<file path="config.mk">
export PLATFORM = ihp-sg13g2
export DESIGN_NAME = i2c_accel_target
export DESIGN_NICKNAME = d
export VERILOG_FILES = /design/src/rtl/i2c_accel_target.sv
export SDC_FILE = /design/constraint.sdc
export NUM_CORES = 1
export LEC_CHECK = 0
export BUFFER_PORTS_ARGS = -buffer_cell sg13g2_buf_2
export CAP_MARGIN = 20
export CORE_ASPECT_RATIO = 0.5
export CORE_MARGIN = 22
export CORE_UTILIZATION = 64
export CTS_CLUSTER_DIAMETER = 120
export DETAILED_ROUTE_END_ITERATION = 12
export PLACE_DENSITY = 0.95
export SLEW_MARGIN = 20
export SYNTH_ARGS = -nofsm -noshare
export SYNTH_HDL_FRONTEND = slang
export SYNTH_SLANG_ARGS = --single-unit
</file>
<file path="constraint.sdc">
create_clock -name CLOCK_50 -period 2.3 [get_ports CLOCK_50]
set_input_delay 0.46 -clock CLOCK_50 [delete_from_list [all_inputs] [get_ports CLOCK_50]]
set_output_delay 0.46 -clock CLOCK_50 [all_outputs]
set_load 0.1 [all_outputs]
</file>
<file path="src/rtl/i2c_accel_target.sv">
`timescale 1ns / 1ps
`default_nettype none
// ============================================================================
// Module  : i2c_accel_target
// Brief   : I2C target exposing the latest accelerometer sample, a WHO_AM_I
//           byte, a sticky NEW flag and a host-writable CTRL byte through an
//           8-bit auto-incrementing register pointer. No clock stretching.
// Revision: 1.0 - initial release
// ============================================================================
module i2c_accel_target #(
  parameter logic [6:0] DEV_ADDR = 7'h1D,
  parameter logic [7:0] WHO_AM_I = 8'hA5
) (
  input  logic        CLOCK_50,
  input  logic        RESET,
  input  logic        SCL_IN,
  input  logic        SDA_IN,
  output logic        SDA_OE,
  input  logic [11:0] AccelX,
  input  logic [11:0] AccelY,
  input  logic [11:0] AccelZ,
  input  logic        DataValid,
  output logic [7:0]  CTRL,
  output logic        BUSY
);

  localparam logic [3:0] S_IDLE      = 4'd0;
  localparam logic [3:0] S_ADDR      = 4'd1;
  localparam logic [3:0] S_ADDR_ACK  = 4'd2;
  localparam logic [3:0] S_REG       = 4'd3;
  localparam logic [3:0] S_REG_ACK   = 4'd4;
  localparam logic [3:0] S_WRITE     = 4'd5;
  localparam logic [3:0] S_WRITE_ACK = 4'd6;
  localparam logic [3:0] S_READ      = 4'd7;
  localparam logic [3:0] S_READ_ACK  = 4'd8;

  logic [2:0]  scl_sync_q, scl_sync_d, sda_sync_q, sda_sync_d;
  logic [3:0]  state_q, state_d;
  logic [2:0]  bit_cnt_q, bit_cnt_d;
  logic [7:0]  shift_q, shift_d, ptr_q, ptr_d, ctrl_q, ctrl_d;
  logic        rw_q, rw_d, phase_q, phase_d, new_q, new_d;
  logic        sda_oe_q, sda_oe_d;
  logic [11:0] hold_x_q, hold_x_d, hold_y_q, hold_y_d, hold_z_q, hold_z_d;
  logic [11:0] sh_x_q, sh_x_d, sh_y_q, sh_y_d, sh_z_q, sh_z_d;

  logic       scl_rise, scl_fall, start_det, stop_det, sda_bit, snap;
  logic [7:0] shift_in, rd_byte;

  // Bus events from the synchronized pads (stage 1 = current, stage 2 = previous)
  assign sda_bit   = sda_sync_q[1];
  assign scl_rise  =  scl_sync_q[1] & ~scl_sync_q[2];
  assign scl_fall  = ~scl_sync_q[1] &  scl_sync_q[2];
  assign start_det =  scl_sync_q[1] &  scl_sync_q[2] & ~sda_sync_q[1] &  sda_sync_q[2];
  assign stop_det  =  scl_sync_q[1] &  scl_sync_q[2] &  sda_sync_q[1] & ~sda_sync_q[2];
  assign shift_in  = {shift_q[6:0], sda_bit};

  assign SDA_OE = sda_oe_q;
  assign CTRL   = ctrl_q;

  // State register and all datapath flops; lines idle high out of reset
  always_ff @(posedge CLOCK_50) begin
    if (RESET) begin
      scl_sync_q <= 3'b111;
      sda_sync_q <= 3'b111;
      state_q    <= S_IDLE;
      bit_cnt_q  <= 3'd0;
      shift_q    <= 8'h00;
      ptr_q      <= 8'h00;
      ctrl_q     <= 8'h00;
      rw_q       <= 1'b0;
      phase_q    <= 1'b0;
      new_q      <= 1'b0;
      sda_oe_q   <= 1'b0;
      hold_x_q   <= 12'h000;
      hold_y_q   <= 12'h000;
      hold_z_q   <= 12'h000;
      sh_x_q     <= 12'h000;
      sh_y_q     <= 12'h000;
      sh_z_q     <= 12'h000;
    end else begin
      scl_sync_q <= scl_sync_d;
      sda_sync_q <= sda_sync_d;
      state_q    <= state_d;
      bit_cnt_q  <= bit_cnt_d;
      shift_q    <= shift_d;
      ptr_q      <= ptr_d;
      ctrl_q     <= ctrl_d;
      rw_q       <= rw_d;
      phase_q    <= phase_d;
      new_q      <= new_d;
      sda_oe_q   <= sda_oe_d;
      hold_x_q   <= hold_x_d;
      hold_y_q   <= hold_y_d;
      hold_z_q   <= hold_z_d;
      sh_x_q     <= sh_x_d;
      sh_y_q     <= sh_y_d;
      sh_z_q     <= sh_z_d;
    end
  end

  // Next-state: protocol sequencing, pointer/CTRL updates, sample and snapshot
  always_comb begin
    scl_sync_d = {scl_sync_q[1:0], SCL_IN};
    sda_sync_d = {sda_sync_q[1:0], SDA_IN};
    state_d    = state_q;
    bit_cnt_d  = bit_cnt_q;
    shift_d    = shift_q;
    ptr_d      = ptr_q;
    ctrl_d     = ctrl_q;
    rw_d       = rw_q;
    phase_d    = phase_q;
    new_d      = new_q;
    hold_x_d   = hold_x_q;
    hold_y_d   = hold_y_q;
    hold_z_d   = hold_z_q;
    sh_x_d     = sh_x_q;
    sh_y_d     = sh_y_q;
    sh_z_d     = sh_z_q;
    snap       = 1'b0;

    if (stop_det) begin
      state_d = S_IDLE;
    end else if (start_det) begin
      state_d   = S_ADDR;
      bit_cnt_d = 3'd0;
    end else begin
      case (state_q)
        S_ADDR: if (scl_rise) begin
          shift_d   = shift_in;
          bit_cnt_d = bit_cnt_q + 3'd1;
          if (bit_cnt_q == 3'd7) begin
            if (shift_in[7:1] == DEV_ADDR) begin
              state_d = S_ADDR_ACK;
              rw_d    = shift_in[0];
              phase_d = 1'b0;
              snap    = shift_in[0];
            end else begin
              state_d = S_IDLE;
            end
          end
        end
        S_REG, S_WRITE: if (scl_rise) begin
          shift_d   = shift_in;
          bit_cnt_d = bit_cnt_q + 3'd1;
          if (bit_cnt_q == 3'd7) begin
            phase_d = 1'b0;
            if (state_q == S_REG) begin
              state_d = S_REG_ACK;
              ptr_d   = shift_in;
            end else begin
              state_d = S_WRITE_ACK;
            end
          end
        end
        // phase 0: waiting for the fall after bit 8; phase 1: driving ACK
        S_ADDR_ACK, S_REG_ACK, S_WRITE_ACK: if (scl_fall) begin
          if (!phase_q) begin
            phase_d = 1'b1;
            if (state_q == S_WRITE_ACK) begin
              if (ptr_q == 8'h08) ctrl_d = shift_q;
              ptr_d = ptr_q + 8'd1;
            end
          end else begin
            phase_d   = 1'b0;
            bit_cnt_d = 3'd0;
            if (state_q == S_ADDR_ACK) state_d = rw_q ? S_READ : S_REG;
            else                       state_d = S_WRITE;
          end
        end
        S_READ: if (scl_fall) begin
          bit_cnt_d = bit_cnt_q + 3'd1;
          if (bit_cnt_q == 3'd7) begin
            state_d = S_READ_ACK;
            phase_d = 1'b0;
          end
        end
        // phase 0: waiting for the host ACK bit; phase 1: ACKed, await fall
        S_READ_ACK: begin
          if (scl_rise && !phase_q) begin
            ptr_d = ptr_q + 8'd1;
            if (sda_bit) state_d = S_IDLE;
            else         phase_d = 1'b1;
          end else if (scl_fall && phase_q) begin
            state_d   = S_READ;
            bit_cnt_d = 3'd0;
            phase_d   = 1'b0;
          end
        end
        default: ;
      endcase
    end

    // Snapshot takes the pre-update holding values; a same-cycle sample wins NEW
    if (snap) begin
      sh_x_d = hold_x_q;
      sh_y_d = hold_y_q;
      sh_z_d = hold_z_q;
      new_d  = 1'b0;
    end
    if (DataValid) begin
      hold_x_d = AccelX;
      hold_y_d = AccelY;
      hold_z_d = AccelZ;
      new_d    = 1'b1;
    end
  end

  // Outputs: register-map read mux, SDA pull-down request and BUSY
  always_comb begin
    case (ptr_q)
      8'h00:   rd_byte = WHO_AM_I;
      8'h01:   rd_byte = sh_x_q[7:0];
      8'h02:   rd_byte = {4'b0000, sh_x_q[11:8]};
      8'h03:   rd_byte = sh_y_q[7:0];
      8'h04:   rd_byte = {4'b0000, sh_y_q[11:8]};
      8'h05:   rd_byte = sh_z_q[7:0];
      8'h06:   rd_byte = {4'b0000, sh_z_q[11:8]};
      8'h07:   rd_byte = {7'b0000000, new_q};
      8'h08:   rd_byte = ctrl_q;
      default: rd_byte = 8'h00;
    endcase
    sda_oe_d = 1'b0;
    case (state_q)
      S_ADDR_ACK, S_REG_ACK, S_WRITE_ACK: sda_oe_d = phase_q;
      S_READ:                             sda_oe_d = ~rd_byte[~bit_cnt_q];
      default:                            sda_oe_d = 1'b0;
    endcase
    BUSY = (state_q != S_IDLE) && (state_q != S_ADDR);
  end

endmodule
`default_nettype wire

</file>
==> flow_results.org, run 1 <==
** Logic synthesis
- In the post-synthesis netlist, the biggest area contributors are dfrbpq_1, nand2_1, a21oi_1, nand2b_1, o21ai_1.
- In the synthesized netlist the dominant register cell turns out to be dfrbpq_1.
- Sequential elements use 51.78% of the synthesized area.
- Cell taking the most area after synthesis :: dfrbpq_1
- The synthesized netlist occupies a cell area of 10690 sq um.
- Counting flops and latches in the post-synthesis netlist gives 113.
- Synth warn :: 1
- In the synthesized netlist, the number of instances is 687.
- Avg Synthesized Cell Area :: 15.56 sq um
- Summed over its instances, the top area cell type makes up 51.78% of the synthesized netlist area.
- The synthesized netlist contains 32 unique library cells.

** Setup path
- Critical path type :: reg2reg
- Maximum fanout along the worst path :: 8
- Startpoint types :: register
- On the worst path, the slowest cell contributes a delay of 460 ps.
- Cells along the critical path :: nor2b_1 -> and2_1 -> nand3_1 -> nor2_1 -> buf_1 -> nand2_1 -> a21oi_1
- Req. time, crit path :: 2520 ps
- Kind of capture point of the worst setup path :: register
- Data arrival, critical path :: 2230 ps
- Slowest cell on crit path :: nor2_1

** Min path
- The path class of the tightest hold or removal check is in2reg.

** Route
- Via density :: 6.669
- Summed over all layers, the routed wires come to 26.40 mm.
- Average wire per standard cell :: 28.82 um
- Across all layers, the routed design uses 6109 vias.
- After the first detailed-routing iteration, the DRC count stood at 656.
- The pre-antenna-repair detailed-routing pass consisted of 5 iterations.
- Residual antenna-violating net count after detailed routing :: 0
- In the routed design, unresolved DRC markers number 0.

** Clocking
- CTS placed an instance of buf_8 at the clock tree root.
- Post-CTS Setup Bufs :: 0
- Buffers inserted during clock tree synthesis total 49.
- Clock transition at the registers of the reported paths :: 30 ps
- The clock drives 113 sinks.
- CTS built an H-tree with a depth of 5.
- Number of cells upsized or downsized after cts :: 0
- TritonCTS built the clock tree.
- The later pin in the worst-skew pair is clocked with a latency of 370 ps.
- Counting along the longest clock path gives a buffer depth of 3.
- Number of buffers added to fix hold violations after cts :: 0

** Cells and area
- Leaving out fill and tap cells, the most frequent cell in the layout is nand2_1.
- # fillers :: 445
- Antenna cell count :: 0
- Most frequent cells in the layout :: nand2_1, a21oi_1, dfrbpq_1, tiehi, nand2b_1
- Share of cells above drive strength 1 :: 12.23%
- Multi-input combinational cell area :: 4585 sq um
- Post-layout nets :: 944
- Relative to the synthesized area, the layout overhead comes to 25.85%.
- Reg area :: 5536 sq um

** STA
- Setup repair after global routing left no endpoint under its margin.
- Finish-stage setup viols :: 0
- The final count of pins violating max slew is 0.
- Layout Skew :: 15.50 ps
- Final period util :: 87.29%
- The worst path in the final design needs a cycle of 2008 ps, including I/O delays and setup.
- Number of max-fanout violations in the final report :: 1
- Total negative slack :: 0 ps
- Hold violation count in the final report :: 0
- Derived from the worst setup path, the maximum achievable clock frequency is 498.1 MHz.
- Transition time at the pin with the least slew margin :: 492.3 ps
- Fin worst setup slack :: 292.3 ps
- The worst pin sits at a relative slew slack of 80.36%.

** Pwr
- Combinational group share of total power :: 4.4%
- Cell internal power dissipation :: 0.004870 W
- For this design the static power due to leakage is 273.9 nW.
- In this run switching power makes up 17.65% of total power.
- Maximum ir drop on the vdd rail :: 11.43 mV
- For this design the total switching power over the nets is 0.001044 W.
- Fraction of power consumed by the clock network :: 49.5%
- Power share of the sequential group :: 46.1%
- Power spread over the standard cell area amounts to 439.6 nW/um^2.

** Global route
- First-pass GRT wire length :: 40.73 mm
- Final global-route overflow total :: 0
- Initial antenna violation count :: 0
- Via count of the first global-routing pass :: 5821
- Maximum number of pins on one net before global-route repair :: 17
- Global routing used 11.50% of the available tracks.

** Die
- For this configuration, the core starts out at a cell density of 67.41%.
- Core region area :: 15860 sq um
- 51 I/O pins were placed.
- The die covers 30700 sq um.
- Placement Rows :: 23
- The flow inserted 0 tap cells.
- Height of the chip :: 135.4 um
- In this run the horizontal extent of the chip is 226.8 um.

** Place
- Final RePlAce weighted congestion :: 0.4960
- Input and output buffers added on the ports amount to 50.
- Final HPWL from detailed placement :: 15.66 mm
- Setup slack at placement :: 596.9 ps

** Run status
- Status :: complete, but fails checks
- Violations in the final reports :: max-fanout violations

** Flow run
- The tool flagged a number of max-cap violations equal to 0.
[area by class of cell]
type / count / area share, %
clock buffers: 49 / 11.18
clock inverters: 15 / 0.6069
inverters: 15 / 0.6473
multi-input cells: 508 / 34.08
flip-flops and latches: 113 / 41.15
tie cells: 113 / 6.096
repair buffers: 103 / 6.244
[state kept, by name, indices dropped and copies added (netlist names), 3 cells and up]
register    flops
sh_y_q         12
hold_x_q       12
CTRL            8
state_q         4
hold_z_q       12
sda_sync_q      3
scl_sync_q      3
sh_z_q         12
shift_q         8
hold_y_q       12
sh_x_q         12
bit_cnt_q       3
ptr_q           8
[metrics by stage]
stage / util, % / cells / power [W] / cell area (sq um) / hold WS (ps)
3_3_place_gp: 74.84 / 852 / 0.002967 / 11870 / 268.2
3_5_place_dp: 74.84 / 852 / 0.002976 / 11870 / 269.9
4_1_cts: 84.84 / 916 / 0.005884 / 13450 / 254.5
6_report: 84.84 / 916 / 0.005915 / 13450 / 265.0
5_1_grt: 84.84 / 916 / 0.006029 / 13450 / 251.5
2_1_floorplan: - / 799 / 0.002920 / 11500 / 266.5
[synth_stat cells, types with 5 or more instances]
library cell / instances
nand2_1: 163
dfrbpq_1: 113
a22oi_1: 15
nor2b_1: 7
buf_2: 14
buf_1: 29
nor4_1: 5
inv_1: 14
nand2b_1: 64
and2_1: 13
a21oi_1: 117
o21ai_1: 24
mux2_1: 11
nor2_1: 26
nand3_1: 12
a221oi_1: 10
or2_1: 13
[logic make-up after synthesis]
kind of cell	after synthesis	synth area share (%)
other	1	0.06789
multiplexers	11	1.867
AND/OR/NAND/NOR	325	25.43
AO/OA/AOI/OAI	170	15.32
flip-flops	113	51.78
XOR/XNOR	2	0.2716
buffers and inverters	65	5.262
[path summary, 6_finish.rpt]
check / endpoint / slack (ps) / start / cells after the start
worst max-delay path: sh_x_q[5] / 290 / state_q[0] / 7
worst min-delay path: sda_sync_q[0] / 260 / SDA_IN / 2
worst max register to register: sh_x_q[5] / 290 / state_q[0] / 7
worst min register to register: sda_sync_q[1] / 280 / sda_sync_q[0] / 1
[critical path: cells and delay by family (launching register included)]
family / cells / cell delay (ps)
AO/OA/AOI/OAI: 1 / 120
AND/OR/NAND/NOR: 5 / 1220
buffers and inverters: 1 / 260
flip-flops: 1 / 250
[layer usage]
| layer | wire, um | share of wire (%) | up-vias | track usage, % |
|---|---|---|---|---|
| Metal1 | - | - | 2737 | - |
| Metal3 | 10050 | 38 | 569 | 15.55 |
| Metal2 | 12570 | 48 | 2764 | 30.65 |
| Metal5 | 255 | 0.97 | - | 0.1012 |
| Metal4 | 3523 | 13 | 39 | 1.993 |
[power groups by stage]
| stage | Combinational, W | Clock [W] | Sequential [W] |
|---|---|---|---|
| after CTS | 0.000247 | 0.00291 | 0.00272 |
| after detailed placement | 0.000235 | 0 | 0.00274 |
| after global routing | 0.000284 | 0.00302 | 0.00273 |
| after global placement | 0.000228 | 0 | 0.00274 |
| after floorplan | 0.000186 | 0 | 0.00273 |
| final | 0.000262 | 0.00293 | 0.00272 |
(Power assumes the default switching activity.)
==> run 2, diff against run 1 <==
- CTS_BUF_LIST: default -> sg13g2_buf_16
==> run 2 against run 1 <==
  * Hold slack improved by 23 ps
  * Non-clock buffer count stayed put
  * The run still ends with max-fanout violations unresolved
  * First-iteration DRC count is 33% higher
  * Critical endpoint is now sh_x_q[4]
  * Clock-buffer cell count is the same
  * Clock skew up 5.1 ps
==> flow_results.org, run 2 (same netlist as run 1, synthesis figures left out) <==
** Global route
- Via count of the first global-routing pass :: 6262 (+7.6%)
- The Metal2 track demand over resource was 35.08% (+4.4 points).
- The Metal3 usage in global routing came to 18.65% (+3.1 points).
- The global-route Metal4 utilization was 3.495% (+1.5 points).
- The largest net degree at the start of global routing is 17 (unchanged).
- Initial antenna violation count :: 0 (unchanged)
- Most heavily used metal layer in global routing :: Metal2
- First-pass GRT wire length :: 47.02 mm (+15%)
- All-Layer GR Usage :: 13.63% (+2.1 points)
- The residual overflow from global routing is 0 (unchanged).

** Setup path
- Cells along the critical path :: nand3_1 -> nor2_1 -> nand3_1 -> nor2_1 -> buf_1 -> nand2_1 -> a21oi_1
- The required arrival time at the worst endpoint is 2450 ps (-70 ps).
- The arrival time reported for the critical path endpoint came to 2120 ps (-110 ps).
- The total buffers and inverters traversed by the critical path was 1 (unchanged).
- Number of logic stages on the critical path including buffering :: 7 (unchanged)
- The largest fanout on the critical path was 8 (unchanged).
- Delay of the slowest cell on the worst path :: 440 ps (-20 ps)
- The number of cells traversed by the worst register-to-register path came to 7 (unchanged).
- The critical path in this run is classified as reg2reg.
- The worst setup path is launched from a register.
- The worst setup path is captured at a register.
- Slowest cell on crit path :: nor2_1
- The cell family contributing the most delay on the critical path is simple AND/OR/NAND/NOR gates.

** Place
- Final HPWL from detailed placement :: 15.66 mm (unchanged)
- The weighted congestion reported at the end of routability-driven placement came to 0.4960 (unchanged).
- Area of placed instances :: 11870 sq um (unchanged)
- The number of buffers inserted by port buffering came to 50 (unchanged).
- The post-place setup slack came to 596.9 ps (unchanged).

** Run status
- Violations in the final reports :: max-fanout violations
- The flow ran to the end, but the final reports show violations.

** Clocking
- # H-tree levels :: 5 (unchanged)
- Latest clock arrival within the worst-skew pair :: 300 ps (-70 ps)
- The root buffer cell chosen for the clock tree is buf_16.
- Number of buffers on the longest clock path :: 3 (unchanged)
- Post-CTS Setup Bufs :: 0 (unchanged)
- Number of cells upsized or downsized after cts :: 0 (unchanged)
- Clock tree from TritonCTS :: built
- The total CTS buffers is 49 (unchanged).
- The number of clock sinks is 113 (unchanged).
- Clock transition at the registers of the reported paths :: 20 ps (about the same)
- Number of buffers added to fix hold violations after cts :: 0 (unchanged)

** Die
- The chip width came to 226.8 um (unchanged).
- Placement Rows :: 23 (unchanged)
- N_taps :: 0 (unchanged)
- The initial cell density of the core is 67.41% (unchanged).
- Number of placed I/O pins :: 51 (unchanged)
- The height of the die came to 135.4 um (unchanged).
- Core region area :: 15860 sq um (unchanged)
- The floorplan die area was 30700 sq um (unchanged).

** STA
- The number of setup violations in the final report is 0 (unchanged).
- The clock skew after layout is 20.57 ps (+5.068 ps).
- The final-report hold violation count is 0 (unchanged).
- The final period utilization came to 85.48% (-1.8 points).
- The final count of pins violating max slew was 0 (unchanged).
- The slew at the pin with the worst max-slew slack was 486.3 ps (-6.038 ps).
- RSZ-0062 raised after global routing :: no
- The number of max-fanout violations in the final report was 1 (unchanged).
- Slew headroom :: 80.61% (+0.24 points)
- Maximum clock frequency :: 508.6 MHz (+2.1%)
- The final critical-path setup slack came to 333.9 ps (+41.62 ps).
- Post-layout min period :: 1966 ps (-41.62 ps)
- Total negative slack :: 0 ps (unchanged)

** Cells and area
- # fillers :: 338 (-24%)
- The total number of nets in the final design is 944 (unchanged).
- The final antenna diode count is 0 (unchanged).
- Share of cells above drive strength 1 :: 12.23% (unchanged)
- Most common library cell in the layout ignoring fill and taps :: nand2_1
- In the layout the commonest cells are nand2_1, a21oi_1, dfrbpq_1, tiehi, nand2b_1.
- The post-route cell area is 14170 sq um (+5.3%).
- The area growth from synthesis to layout is 32.57%.

** Route
- Remaining design rule violation count :: 0 (unchanged)
- Via density :: 7.147 (+7.2%)
- The post-route antenna net violation count is 0 (unchanged).
- Count of TritonRoute iterations in the first routing pass :: 5 (unchanged)
- Sum of Metal3 wire segment lengths after detailed routing :: 12.01 mm (+19%)
- The number of DRC markers in iteration 0 was 875 (+33%).
- Routed vias :: 6547 (+7.2%)
- Total routed wire length on the Metal2 layer :: 13.76 mm (+9.4%)
- The wire length per cell after detailed routing was 34.00 um (+18%).
- The final wirelength came to 31.14 mm (+18%).
- Sum of Metal4 wire segment lengths after detailed routing :: 5.157 mm (+46%)

** Flow run
- The number of max-capacitance violations reported is 0 (unchanged).

** Pwr
- Maximum ir drop on the vdd rail :: 6.087 mV (-47%)
- The power density normalized to cell area was 508.0 nW/um^2 (+16%).
- Leakage component of the power :: 260.3 nW (-4.9%)

** Min path
- The number of stages on the worst hold path was 1 (-1).
- The worst hold path belongs to the class reg2reg.
run 2: changes by cell type in the layout (fill, tap and decap cells not counted):
cell    before  now
buf_16      16   49
buf_8       33    0
run 2: stage by stage:
stage | total power (W) | std cells | utilization (%) | hold slack (ps)
floorplan | 0.002920 | 799 | - | 266.5
global placement | 0.002967 | 852 | 74.84 | 268.2
detailed placement | 0.002976 | 852 | 74.84 | 269.9
CTS | 0.007152 | 916 | 89.37 | 289.6
global route | 0.007312 | 916 | 89.37 | 284.4
finish | 0.007199 | 916 | 89.37 | 287.6
run 2: path summary, 6_finish.rpt:
kind,startpoint,endpoint,slack [ps]
max,bit_cnt_q[2],sh_x_q[4],330
min,sda_sync_q[0],sda_sync_q[1],290
max reg2reg,bit_cnt_q[2],sh_x_q[4],330
min reg2reg,sda_sync_q[0],sda_sync_q[1],290
run 2: area by class of cell:
type / instances / area (sq um) / share of cell area (%)
multi-input combinational: 508 / 4585 / 32.35
clock buffer: 49 / 2223 / 15.68
sequential: 113 / 5536 / 39.06
tie: 113 / 820.1 / 5.787
inverter: 15 / 87.09 / 0.6145
timing repair buffer: 103 / 840.1 / 5.928
clock inverter: 15 / 81.65 / 0.5761
run 2: report_power, final:
part,internal (W),total [W],switching [W]
registers,0.00271,0.00273,0.0000214
clock network,0.00310,0.00419,0.00109
logic,0.0000896,0.000280,0.000191
run 2: layer usage:
layer / vias to the layer above / share of wire (%)
Metal1: 2727 / -
Metal2: 3022 / 44
Metal3: 765 / 39
Metal4: 33 / 17
Metal5: - / 0.70
